$ cat src/rtl/alu_arbiter.sv
// Two-port round-robin front end for one shared combinational ALU, with a
// one-entry response buffer tagged by requester id.
module alu_arbiter #(
  parameter int W   = 32,
  parameter int WOP = 6
) (
  input  logic           clk,
  input  logic           rst,
  input  logic           req0_valid,
  output logic           req0_ready,
  input  logic [WOP-1:0] req0_op,
  input  logic [W-1:0]   req0_a,
  input  logic [W-1:0]   req0_b,
  input  logic           req1_valid,
  output logic           req1_ready,
  input  logic [WOP-1:0] req1_op,
  input  logic [W-1:0]   req1_a,
  input  logic [W-1:0]   req1_b,
  output logic [WOP-1:0] alu_op,
  output logic [W-1:0]   alu_a,
  output logic [W-1:0]   alu_b,
  input  logic [W-1:0]   alu_r,
  input  logic           alu_overflow,
  input  logic           alu_zero,
  output logic           rsp_valid,
  input  logic           rsp_ready,
  output logic           rsp_id,
  output logic [W-1:0]   rsp_r,
  output logic           rsp_overflow,
  output logic           rsp_zero
);

  logic         rsp_valid_q, rsp_valid_d;
  logic         rsp_id_q, rsp_id_d;
  logic [W-1:0] rsp_r_q, rsp_r_d;
  logic         rsp_ovf_q, rsp_ovf_d;
  logic         rsp_zero_q, rsp_zero_d;
  logic         prio_q, prio_d;

  logic can_issue, fire0, fire1, fire;

  // The buffer slot frees up in the same cycle it drains, so issue can overlap.
  assign can_issue  = !rst && (!rsp_valid_q || rsp_ready);
  assign req0_ready = can_issue && (!prio_q || !req1_valid);
  assign req1_ready = can_issue && ( prio_q || !req0_valid);

  // At most one of these can be high: with both valid only the prio port is ready.
  assign fire0 = req0_valid && req0_ready;
  assign fire1 = req1_valid && req1_ready;
  assign fire  = fire0 || fire1;

  always_comb begin
    alu_op = '0;
    alu_a  = '0;
    alu_b  = '0;
    if (fire0) begin
      alu_op = req0_op;
      alu_a  = req0_a;
      alu_b  = req0_b;
    end else if (fire1) begin
      alu_op = req1_op;
      alu_a  = req1_a;
      alu_b  = req1_b;
    end
  end

  always_comb begin
    rsp_valid_d = rsp_valid_q;
    rsp_id_d    = rsp_id_q;
    rsp_r_d     = rsp_r_q;
    rsp_ovf_d   = rsp_ovf_q;
    rsp_zero_d  = rsp_zero_q;
    prio_d      = prio_q;
    if (fire) begin
      rsp_valid_d = 1'b1;
      rsp_id_d    = fire1;
      rsp_r_d     = alu_r;
      rsp_ovf_d   = alu_overflow;
      rsp_zero_d  = alu_zero;
      prio_d      = !fire1;
    end else if (rsp_ready) begin
      rsp_valid_d = 1'b0;
    end
  end

  always_ff @(posedge clk) begin
    if (rst) begin
      rsp_valid_q <= 1'b0;
      rsp_id_q    <= 1'b0;
      rsp_r_q     <= '0;
      rsp_ovf_q   <= 1'b0;
      rsp_zero_q  <= 1'b0;
      prio_q      <= 1'b0;
    end else begin
      rsp_valid_q <= rsp_valid_d;
      rsp_id_q    <= rsp_id_d;
      rsp_r_q     <= rsp_r_d;
      rsp_ovf_q   <= rsp_ovf_d;
      rsp_zero_q  <= rsp_zero_d;
      prio_q      <= prio_d;
    end
  end

  assign rsp_valid    = rsp_valid_q;
  assign rsp_id       = rsp_id_q;
  assign rsp_r        = rsp_r_q;
  assign rsp_overflow = rsp_ovf_q;
  assign rsp_zero     = rsp_zero_q;

endmodule

$ cat config.mk
export PLATFORM = asap7
export DESIGN_NAME = alu_arbiter
export DESIGN_NICKNAME = d
export VERILOG_FILES = /design/src/rtl/alu_arbiter.sv
export SDC_FILE = /design/constraint.sdc
export NUM_CORES = 1
export LEC_CHECK = 0
export CAP_MARGIN = 20
export CORE_UTILIZATION = 57
export CORNER = TC
export CTS_CLUSTER_SIZE = 28
export DETAILED_ROUTE_END_ITERATION = 10
export DONT_BUFFER_PORTS = 1
export PLACE_DENSITY_LB_ADDON = 0.05
export SKIP_LAST_GASP = 1
export SYNTH_ARGS = -nofsm -noshare
export SYNTH_HDL_FRONTEND = slang
export SYNTH_SLANG_ARGS = --single-unit
$ cat constraint.sdc
# times in ps, capacitances in fF
create_clock -name clk -period 219 [get_ports clk]
set_clock_uncertainty 10 [all_clocks]
set_input_delay 32.85 -clock clk [delete_from_list [all_inputs] [get_ports clk]]
set_output_delay 32.85 -clock clk [all_outputs]
set_load 2 [all_outputs]
# Word level (Yosys, flattened, before mapping)
# Index checks and enable logic that the tools add are counted.
[op_classes]
n_addsub = 0
mul = 0
n_div = 0
magnitude_cmp = 0
eq_ne = 0
shift = 0
muxes = 8
bitwise = 0
reduce_logical = 16
[op_table]
columns = ["op", "count"]
rows = [
  ["$mux W32", 4],
  ["$mux W6", 2],
  ["$logic_not A1 Y1", 6],
  ["$logic_and A1 B1 Y1", 5],
  ["$logic_or A1 B1 Y1", 4],
  ["$mux W1", 2],
  ["$reduce_bool A2 Y1", 1],
]
[word_totals]
register_bits = 37
latch_bits = 0
ramBits = 0
romBits = 0
inputBits = 179
out_inout_bits = 108
memories = 0

# Depth between registers and ports, before layout
# Gate-level depths: netlist of the first run.
[depth]
ltp_word = 7
mapped_depth = 7
depth_no_buf = 4

# Worst setup path before layout of the first run
# No wires, ideal clock.
[synth_timing]
kind = "register -> output"
start = "reg rsp_valid_q, in the netlist rsp_valid"
end = "out alu_a[27]"
arrival_time_ps = 197.7
required_time_ps = 176.2
setup_slack_ps = -21.6
stages_incl_launch_ff = 6
n_path_buf = 2
path_cell_list = "DFFHQNx1 OR2x6 AND2x4 BUFx2 BUFx2 AO32x1"
[synth_via]
elab_chain_cells = 7
word_cells_on_any_way = 9
cone_classes = "mux: 2; reduce/logical: 7"
[synth_lines]
columns = ["item", "line", "source"]
rows = [
  ["start: declaration", "33", "logic rsp_valid_q, rsp_valid_d;"],
  ["start signal: assignment", "95", "rsp_valid_q <= rsp_valid_d;"],
  ["$logic_not A1 Y1 *", "43", "assign can_issue = !rst && (!rsp_valid_q || rsp_ready);"],
  ["$logic_or A1 B1 Y1 *", "43", ""],
  ["$logic_and A1 B1 Y1 *", "43", ""],
  ["$logic_and A1 B1 Y1", "45", "assign req1_ready = can_issue && ( prio_q || !req0_valid);"],
  ["$logic_and A1 B1 Y1", "49", "assign fire1 = req1_valid && req1_ready;"],
  ["$mux W32", "60", "end else if (fire1) begin"],
  ["$mux W32 *", "56", "if (fire0) begin"],
  ["end: declaration", "20", "output logic [W-1:0] alu_a,"],
]
# Mark *: on every way between the ends. The rest lies on a longest branch, timed or not.

# Worst setup path after layout of the first run
[layout_timing]
start = "reg rsp_valid_q, in the netlist rsp_valid"
end = "out alu_a[30]"
# The elaborated chain is that of the path after synthesis.

==> results of run 1 <==
## synth_stat cells
| library cell | instances |
|---|---|
| INVx1 | 71 |
| AO32x1 | 70 |
| DFFHQNx1 | 37 |
| OAI21x1 | 36 |
| OR3x1 | 34 |
| BUFx2 | 17 |
| BUFx3 | 11 |
| BUFx6f | 5 |
| NAND2x1 | 2 |
| OA21x2 | 2 |
| AND2x4 | 1 |
| AND3x1 | 1 |
| AND3x4 | 1 |
| AO33x2 | 1 |
| AOI21x1 | 1 |
| INVx2 | 1 |
| OA211x2 | 1 |
| OR2x2 | 1 |
| OR2x6 | 1 |
## repair_timing
| item | in CTS | in global routing |
|---|---|---|
| cloned | 11 | 1 |
| pin swaps | 62 | 24 |
| hold endpoints to repair | 37 | 35 |
| endpoints found under the setup margin | 108 | 109 |
| resized for setup | 34 | 3 |
| setup buffers | 3 | 1 |
## layout make-up
| type | instances | area [um^2] | share of cell area (%) |
|---|---|---|---|
| sequential | 37 | 10.8 | 24.9 |
| tap | 56 | 1.63 | 3.77 |
| timing repair buffer | 103 | 9.36 | 21.6 |
| multi-input combinational | 155 | 17.6 | 40.7 |
| clock inverter | 1 | 0.117 | 0.269 |
| inverter | 72 | 3.16 | 7.31 |
| clock buffer | 7 | 0.598 | 1.38 |
## worst reg2reg max path, stage by stage, from the launching register on
cell,delay (ps)
DFFHQNx1,63
OR2x6,31
BUFx3,18
BUFx4f,17
BUFx6f,17
OA211x2,52
BUFx6f,30
OR3x1,35
OAI21x1,10
## path summary, 6_finish.rpt
kind	startpoint	endpoint	slack, ps
min	rst	rsp_valid$_SDFFE_PP0P_	-42
min reg2reg	rsp_r[12]$_SDFFE_PP0P_	rsp_r[12]$_SDFFE_PP0P_	52
max	rsp_valid$_SDFFE_PP0P_	alu_a[30]	-79
max reg2reg	rsp_valid$_SDFFE_PP0P_	rsp_r[25]$_SDFFE_PP0P_	-76
## power groups by stage
stage                     Combinational [uW]  Sequential [uW]  Clock [uW]
after floorplan                          141              239           0
after global placement                   141              240           0
after detailed placement                 141              240           0
after CTS                                184              232         114
after global routing                     194              233         120
final                                    188              232         115
## kinds of logic (layout without fill, tap and decap cells)
family | Yosys count | count (layout) | share of synthesized area (%)
flip-flops | 37 | 37 | 32.0
AO/OA/AOI/OAI | 111 | 111 | 38.4
AND/OR/NAND/NOR | 41 | 44 | 11.4
buffers and inverters | 105 | 183 | 18.1
## registers in the layout (all words and copies together) (netlist names)
| signal | cells |
|---|---|
| rsp_r | 32 |
| prio_q | 1 |
| rsp_valid | 1 |
| rsp_zero | 1 |
| rsp_id | 1 |
| rsp_overflow | 1 |
## layer usage
metal	part of all wire (%)	up-vias	routed length, um	track usage [%]
M7	0	-	0	0
M6	0	0	0	0
M5	9.9	0	146	9.82
M1	-	1233	-	-
M2	23	1743	344	30.0
M4	29	166	429	21.1
M3	38	571	560	31.1
## stage by stage
| stage | total power (uW) | area (um^2) | hold WS, ps | instances |
|---|---|---|---|---|
| 2_1_floorplan | 379 | 34.6 | 27.3 | 294 |
| 3_3_place_gp | 381 | 34.3 | 21.0 | 334 |
| 3_5_place_dp | 381 | 34.3 | 20.3 | 334 |
| 4_1_cts | 530 | 43.0 | -44.8 | 429 |
| 5_1_grt | 546 | 43.3 | -43.1 | 431 |
| 6_report | 535 | 43.3 | -41.5 | 431 |
==> flow_summary.ini, run 1 <==
[power_and_ir_drop]
power-per-cell-area_nw_per_um2 = 12400
leakage_uw = 0.0368
clock_power_share_pct = 21.5
vdd_drop_max_mv = 4.61
power.switching_uw = 188
pwr-share-comb_pct = 35.1
switching_share_pct = 35.2
cell_internal_pwr_uw = 347
share_seq_of_total_power_pct = 43.3

[floorplan]
floorplan.initialDensity_pct = 58.5
die_width_um = 9.69
die-area_um2 = 93.8
num_io_pins = 287
placementRows = 28
design.core.area_um2 = 57.6
chipHeight_um = 9.69

[routing]
detail_route.first_pass.iterations = 4
post_route_antenna_net_violation_count = 0
via_count = 3713
avgViaCountPerCell = 8.61
drt_iter0_markers = 190
avgRoutedWirePerCell_um = 3.43
remaining_drc_errors = 0
route.final.wire_length_mm = 1.48

[setup_path]
critical_path_depth = 5
start_kind = flip-flop
worst_setup_path_end_kind = primary output
path_cells = OR2x6 -> AND2x4 -> BUFx12f -> BUFx6f -> AO32x1
critical_path.max_stage_delay_ps = 63
critical_path.max_fanout = 12
crit_type = flip-flop to primary output
worst-r2r-cell-count = 8
sum_of_buffers_and_inverters_on_the_critical_path = 2
critical_path_required_ps = 176
path_delay_family = flip-flops
critical_path_arrival_ps = 255
critical_path.slowest_cell = DFFHQNx1

[sta]
timing.final.setup_violations = 109
rsz0062_at_grt = yes
slew_violations = 0
final_hold_viols = 35
fin_crit_sh_pct = 136
fmaxAchievable_mhz = 3360
tightest_slew_ps = 54.3
setup_total_negative_slack_ps = -7947
slew-limit-headroom_pct = 83.0
worst_slack_ps = -79.0
worst_hold_margin_ps = -41.5
layout_min_cycle_time_ps = 298

[worst_hold_path]
hp-class = primary input to flip-flop
worst_hold_depth = 1

[synthesis]
average_instance_area_after_synthesis_um2 = 0.115
postSynthCellCount = 294
yosysWarnings = 1
netlist.top_cell.by_area = DFFHQNx1
synth-seq-area-share_pct = 32.0
synthesis.area_um2 = 33.7
netlist-cell-type-count = 19
largest_cells_by_area_after_synthesis = DFFHQNx1, AO32x1, OAI21x1
yosys.area.top_type_share_pct = 32.0
synth_nets = 473
yosys_register_bits = 37

[clocking]
h-tree-depth = 2
cts_made_buffers = 5
cts-root-to-sink-buffers = 2
clock_tree_from_tritoncts = built
clock_sink_count = 37
postCtsHoldBufs = 73
clk-insertion-delay-late_ps = 53
root_buffer = BUFx2
worst_setup_hold_path_clk_slew_ps = 39

[place]
finalWeightedCongestion = 0.692
placement.setup.worst_slack_ps = -39.3
place_hpwl_mm = 1.09
port_buffers = 0

[cells_and_area]
n_fill_cell = 252
most-common-layout-cells = BUFx2, INVx1, AO32x1, DFFHQNx1, OAI21x1
nets = 553
mostFrequentLayoutCell = BUFx2
layout-drive-gt1-share_pct = 33.6
antenna_cells = 0
syn_to_final_growth_pct = 28.6
final_core_utilization_pct = 75.2

[run]
cap_viol_max_count = 0

[global_routing]
globalRouteOverflowTotal = 0
grt_first_pass_wirelength_mm = 1.98
first_global_vias = 3511
grt_start_max_net_pins = 46
global_route.usage.total_pct = 18.3

[status]
violations = negative hold slack, negative setup slack
status = finished with violations
Power figures use the tool's default switching activity.
==> run 2: changes to the inputs <==
--- a/config.mk
+++ b/config.mk
@@ -11,6 +11,8 @@
 export CTS_CLUSTER_SIZE = 28
 export DETAILED_ROUTE_END_ITERATION = 10
 export DONT_BUFFER_PORTS = 1
+export GPL_TIMING_DRIVEN = 0
+export MAX_ROUTING_LAYER = M5
 export PLACE_DENSITY_LB_ADDON = 0.05
 export SKIP_LAST_GASP = 1
 export SYNTH_ARGS = -nofsm -noshare
==> run 2 against run 1 <==
  * The run ends with negative setup slack unresolved
  * First-iteration DRC count decreased by 7.9%
  * Critical path depth unchanged
  * Register-to-register slack gained 8 ps
  * Sequential power is essentially flat
  * Design area increased by 13%
  * Fmax shrank 2.7%
==> flow_summary.ini, run 2 (synthesis results as in run 1) <==
[status]
status = finished with violations
violations = negative setup slack

[setup_path]
critical_path.slowest_cell = DFFHQNx1
startpoint = rsp_valid$_SDFFE_PP0P_
worst-r2r-setup-slack_ps = -69
timing.rr.end = rsp_r[3]$_SDFFE_PP0P_
timing.critical_path.to = alu_b[3]
worst_setup_path_end_kind = primary output
path_delay_family = simple AND/OR/NAND/NOR gates
critical_path_required_ps = 176
critical_path_arrival_ps = 264
critical_path_depth = 5
crit-reg2reg-launch = rsp_valid$_SDFFE_PP0P_
start_kind = flip-flop
path_cells = OR2x6 -> AND2x4 -> AND3x4 -> BUFx6f -> AO32x1
critical_path.max_stage_delay_ps = 62
sum_of_buffers_and_inverters_on_the_critical_path = 1
critical_path.max_fanout = 10
worst-r2r-cell-count = 8
crit_type = flip-flop to primary output

[global_routing]
first_global_vias = 3738
grt_util_m4_pct = 19.7
global_route.usage.total_pct = 26.4
groute.layer.m2.usage_pct = 34.8
globalRoute.busiestLayer = M3
globalRouteOverflowTotal = 0
grt_util_m3_pct = 37.7
grt_start_max_net_pins = 13
grt_first_pass_wirelength_mm = 2.21

[cells_and_area]
largest_reg_flops = 32
mostFrequentLayoutCell = BUFx2
nets = 612
syn_to_final_growth_pct = 45.8
layout-drive-gt1-share_pct = 42.2
most-common-layout-cells = BUFx2, INVx1, AO32x1, DFFHQNx1, OAI21x1
final_core_utilization_pct = 85.3
n_fill_cell = 195
finish.instance_area_um2 = 49.1
antenna_cells = 0

[power_and_ir_drop]
report.power.total_uw = 617
power-per-cell-area_nw_per_um2 = 12600
leakage_uw = 0.0449
vdd_drop_max_mv = 4.17

[sta]
setup_total_negative_slack_ps = -8138
worst_slack_ps = -87.4
slew_violations = 0
timing.final.setup_violations = 108
worst_hold_margin_ps = 0.730
tightest_slew_ps = 54.3
fmaxAchievable_mhz = 3260
layout_min_cycle_time_ps = 306
rsz0062_at_grt = yes
final_hold_viols = 0
fin_crit_sh_pct = 140
slew-limit-headroom_pct = 83.0

[routing]
drt_iter0_markers = 175
route.final.wire_length_mm = 1.76
post_route_antenna_net_violation_count = 0
via_count = 4257
remaining_drc_errors = 0
avgRoutedWirePerCell_um = 3.60
avgViaCountPerCell = 8.69
detail_route.first_pass.iterations = 4

[place]
place_hpwl_mm = 1.16
placement.cell_area_um2 = 36.2
port_buffers = 0
finalWeightedCongestion = 0.763

[clocking]
root_buffer = BUFx2
clk-insertion-delay-late_ps = 53
clock_sink_count = 37
cts_made_buffers = 5
worst_setup_hold_path_clk_slew_ps = 37
h-tree-depth = 2
cts-root-to-sink-buffers = 2
clock_tree_from_tritoncts = built

[floorplan]
floorplan.initialDensity_pct = 58.5
die-area_um2 = 93.8
die_width_um = 9.69
num_io_pins = 287
placementRows = 28
design.core.area_um2 = 57.6
chipHeight_um = 9.69

[run]
cap_viol_max_count = 0

[worst_hold_path]
hp-class = primary input to flip-flop
[run 2: changes by cell type in the layout (fill, tap and decap cells not counted), sizes merged]
cell  delta
AND3     -2
BUF     +61
[run 2: worst reg2reg max path: cells and delay by family (launching register included)]
kind | cells | stage delay, ps
buffers and inverters | 4 | 88
DFF | 1 | 62
AOI/OAI and AO/OA | 2 | 52
and+or+nand+nor | 2 | 63
[run 2: cell type report]
class | instances | area (um^2) | share of cell area, %
tap | 56 | 1.63 | 3.33
clock buffer | 7 | 0.919 | 1.87
buffer | 33 | 4.55 | 9.27
timing repair buffer | 131 | 10.9 | 22.2
inverter | 72 | 3.16 | 6.44
multi-input combinational | 153 | 17.1 | 34.7
sequential | 37 | 10.8 | 22.0
clock inverter | 1 | 0.0729 | 0.149
[run 2: per-stage QoR]
stage	std cells	setup WS [ps]
3_3_place_gp	350	-28.3
2_1_floorplan	294	-16.4
4_1_cts	479	-85.2
6_report	490	-87.4
5_1_grt	490	-95.1
3_5_place_dp	350	-28.5
[run 2: what timing repair did]
item	CTS	global route
hold buffers	101	7
pin swaps	14	13
cloned	8	1
gates resized for setup	26	18
setup endpoints to repair	107	108
hold endpoints to repair	37	8
setup buffers	12	4
[run 2: how the worst min path moves through the flow]
stage                            start                         to  depth (start not counted)
after floorplan           alu_overflow  rsp_overflow$_SDFFE_PP0P_                          2
after global placement       alu_r[25]     rsp_r[25]$_SDFFE_PP0P_                          2
after detailed placement     alu_r[29]     rsp_r[29]$_SDFFE_PP0P_                          2
after CTS                    alu_r[12]     rsp_r[12]$_SDFFE_PP0P_                          4
after global routing               rst        rsp_id$_SDFFE_PP0P_                          3
final                              rst        rsp_id$_SDFFE_PP0P_                          3
[run 2: routing by layer]
layer  up-vias  routed length [um]
M3         694                 714
M5           0                 168
M7           -                   0
M4         217                 477
M6           0                   0
M1        1347                   -
M2        1999                 403
[run 2: power by group]
group          internal [uW]  switching, uW
sequential               221           13.0
clock                   78.6           77.4
combinational            107            120
total                    407            210
==> run 3: changes to the inputs <==
--- a/config.mk
+++ b/config.mk
@@ -6,6 +6,7 @@
 export NUM_CORES = 1
 export LEC_CHECK = 0
 export CAP_MARGIN = 20
+export CORE_MARGIN = 2.5
 export CORE_UTILIZATION = 57
 export CORNER = TC
 export CTS_CLUSTER_SIZE = 28
@@ -14,6 +15,7 @@
 export GPL_TIMING_DRIVEN = 0
 export MAX_ROUTING_LAYER = M5
 export PLACE_DENSITY_LB_ADDON = 0.05
+export RECOVER_POWER = 25
 export SKIP_LAST_GASP = 1
 export SYNTH_ARGS = -nofsm -noshare
 export SYNTH_HDL_FRONTEND = slang
==> run 3 against run 2 <==
  * The run still ends with negative setup slack unresolved
  * Die area increased by 72%
  * Sequential share of layout area increased by 0.29 points
  * Clock-buffer cell count unchanged
  * Critical path type unchanged
  * Largest power group unchanged
  * Highest routed layer unchanged
==> flow_summary.ini, run 3 (synthesis results as in run 1) <==
[status]
status = finished with violations
violations = negative setup slack

[global_routing]
globalRouteOverflowTotal = 0
global_route.usage.total_pct = 17.6
grt_start_max_net_pins = 12
grt_first_pass_wirelength_mm = 2.63
first_global_vias = 3759

[sta]
tightest_slew_ps = 58.6
rsz0062_at_grt = yes
fin_crit_sh_pct = 142
slew_violations = 0
worst_slack_ps = -91.4
setup_total_negative_slack_ps = -8477
fmaxAchievable_mhz = 3220
timing.final.setup_violations = 108
worst_hold_margin_ps = 11.3
layout_min_cycle_time_ps = 310
final_hold_viols = 0
slew-limit-headroom_pct = 81.7

[cells_and_area]
syn_to_final_growth_pct = 43.9
nets = 613
layout-drive-gt1-share_pct = 42.3
final_core_utilization_pct = 87.3
most-common-layout-cells = BUFx2, INVx1, AO32x1, DFFHQNx1, OAI21x1
largest_reg_flops = 32
antenna_cells = 0
mostFrequentLayoutCell = BUFx2

[setup_path]
worst-r2r-setup-slack_ps = -70
critical_path_arrival_ps = 268
critical_path_required_ps = 176
worst_setup_path_end_kind = primary output
worst-r2r-cell-count = 8
timing.critical_path.to = alu_b[10]
timing.rr.end = rsp_r[29]$_SDFFE_PP0P_
crit-reg2reg-launch = rsp_valid$_SDFFE_PP0P_
start_kind = flip-flop
startpoint = rsp_valid$_SDFFE_PP0P_
crit_type = flip-flop to primary output
critical_path.max_fanout = 5

[routing]
post_route_antenna_net_violation_count = 0
drt_iter0_markers = 182
via_count = 4153
remaining_drc_errors = 0
route.final.wire_length_mm = 1.98
avgRoutedWirePerCell_um = 4.05
detail_route.first_pass.iterations = 4
avgViaCountPerCell = 8.49

[place]
place_hpwl_mm = 1.41
finalWeightedCongestion = 0.690
port_buffers = 0
placement.setup.worst_slack_ps = -28.2

[clocking]
clock_sink_count = 37
h-tree-depth = 2
cts_made_buffers = 5
clk-insertion-delay-late_ps = 54
root_buffer = BUFx2
clock_tree_from_tritoncts = built
cts-root-to-sink-buffers = 2
worst_setup_hold_path_clk_slew_ps = 35

[floorplan]
design.core.area_um2 = 55.5
floorplan.initialDensity_pct = 60.7
die_width_um = 12.7
placementRows = 27
chipHeight_um = 12.7
die-area_um2 = 161
num_io_pins = 287

[worst_hold_path]
worst_hold_depth = 3
hp-class = primary input to flip-flop

[power_and_ir_drop]
power-per-cell-area_nw_per_um2 = 11700
leakage_uw = 0.0440
vdd_drop_max_mv = 3.47

[run]
cap_viol_max_count = 0
==> run 3: cell types whose count changed in the layout (fill, tap and decap cells not counted), moves of 4 or more <==
cell,previous run,this run
BUFx3,17,12
BUFx12f,8,4
BUFx2,119,123
BUFx6f,22,27
==> run 3: what timing repair did <==
item,in CTS,in global routing
cloned,11,1
hold buffers,101,8
endpoints found under the hold margin,37,8
setup endpoints to repair,107,108
pin swaps,52,39
resized for setup,33,16
setup buffers,7,6
==> run 3: worst min path at each step <==
stage	from	to
finish	req1_valid	rsp_id$_SDFFE_PP0P_
global route	req1_valid	rsp_id$_SDFFE_PP0P_
CTS	alu_r[13]	rsp_r[13]$_SDFFE_PP0P_
detailed placement	alu_r[5]	rsp_r[5]$_SDFFE_PP0P_
global placement	alu_r[26]	rsp_r[26]$_SDFFE_PP0P_
floorplan	alu_overflow	rsp_overflow$_SDFFE_PP0P_
==> run 3: through the flow <==
step / instances / power (uW) / area [um^2]
3_3_place_gp: 348 / 400 / 36.1
3_5_place_dp: 348 / 401 / 36.1
6_report: 489 / 565 / 48.4
5_1_grt: 489 / 579 / 48.4
2_1_floorplan: 294 / 379 / 34.6
4_1_cts: 475 / 547 / 46.8
==> run 3: power by group <==
part / switching [uW] / internal (uW)
registers: 12.0 / 221
clock network: 69.4 / 37.8
logic: 121 / 103
==> run 3: final cells by class <==
cell class | instances | area (um^2)
fillers | 192 | 7.06
repair buffers | 131 | 10.6
inverters | 72 | 3.16
flip-flops and latches | 37 | 10.8
clock buffers | 7 | 0.554
clock inverters | 1 | 0.0729
plain buffers | 33 | 4.40
multi-input cells | 154 | 17.3
well taps | 54 | 1.57
==> run 3: worst max-delay path, stage by stage, from the launching register on <==
cell	delay, ps
DFFHQNx1	63
OR2x6	31
AND2x4	23
AND3x4	31
BUFx6f	22
AO32x1	39
==> run 3: metal layers <==
metal	vias to the layer above	GRT usage [%]	wire [um]
M5	0	8.97	245
M1	1351	-	-
M2	1931	21.8	470
M6	0	-	0
M7	-	-	0
M4	204	13.9	493
M3	667	23.2	770
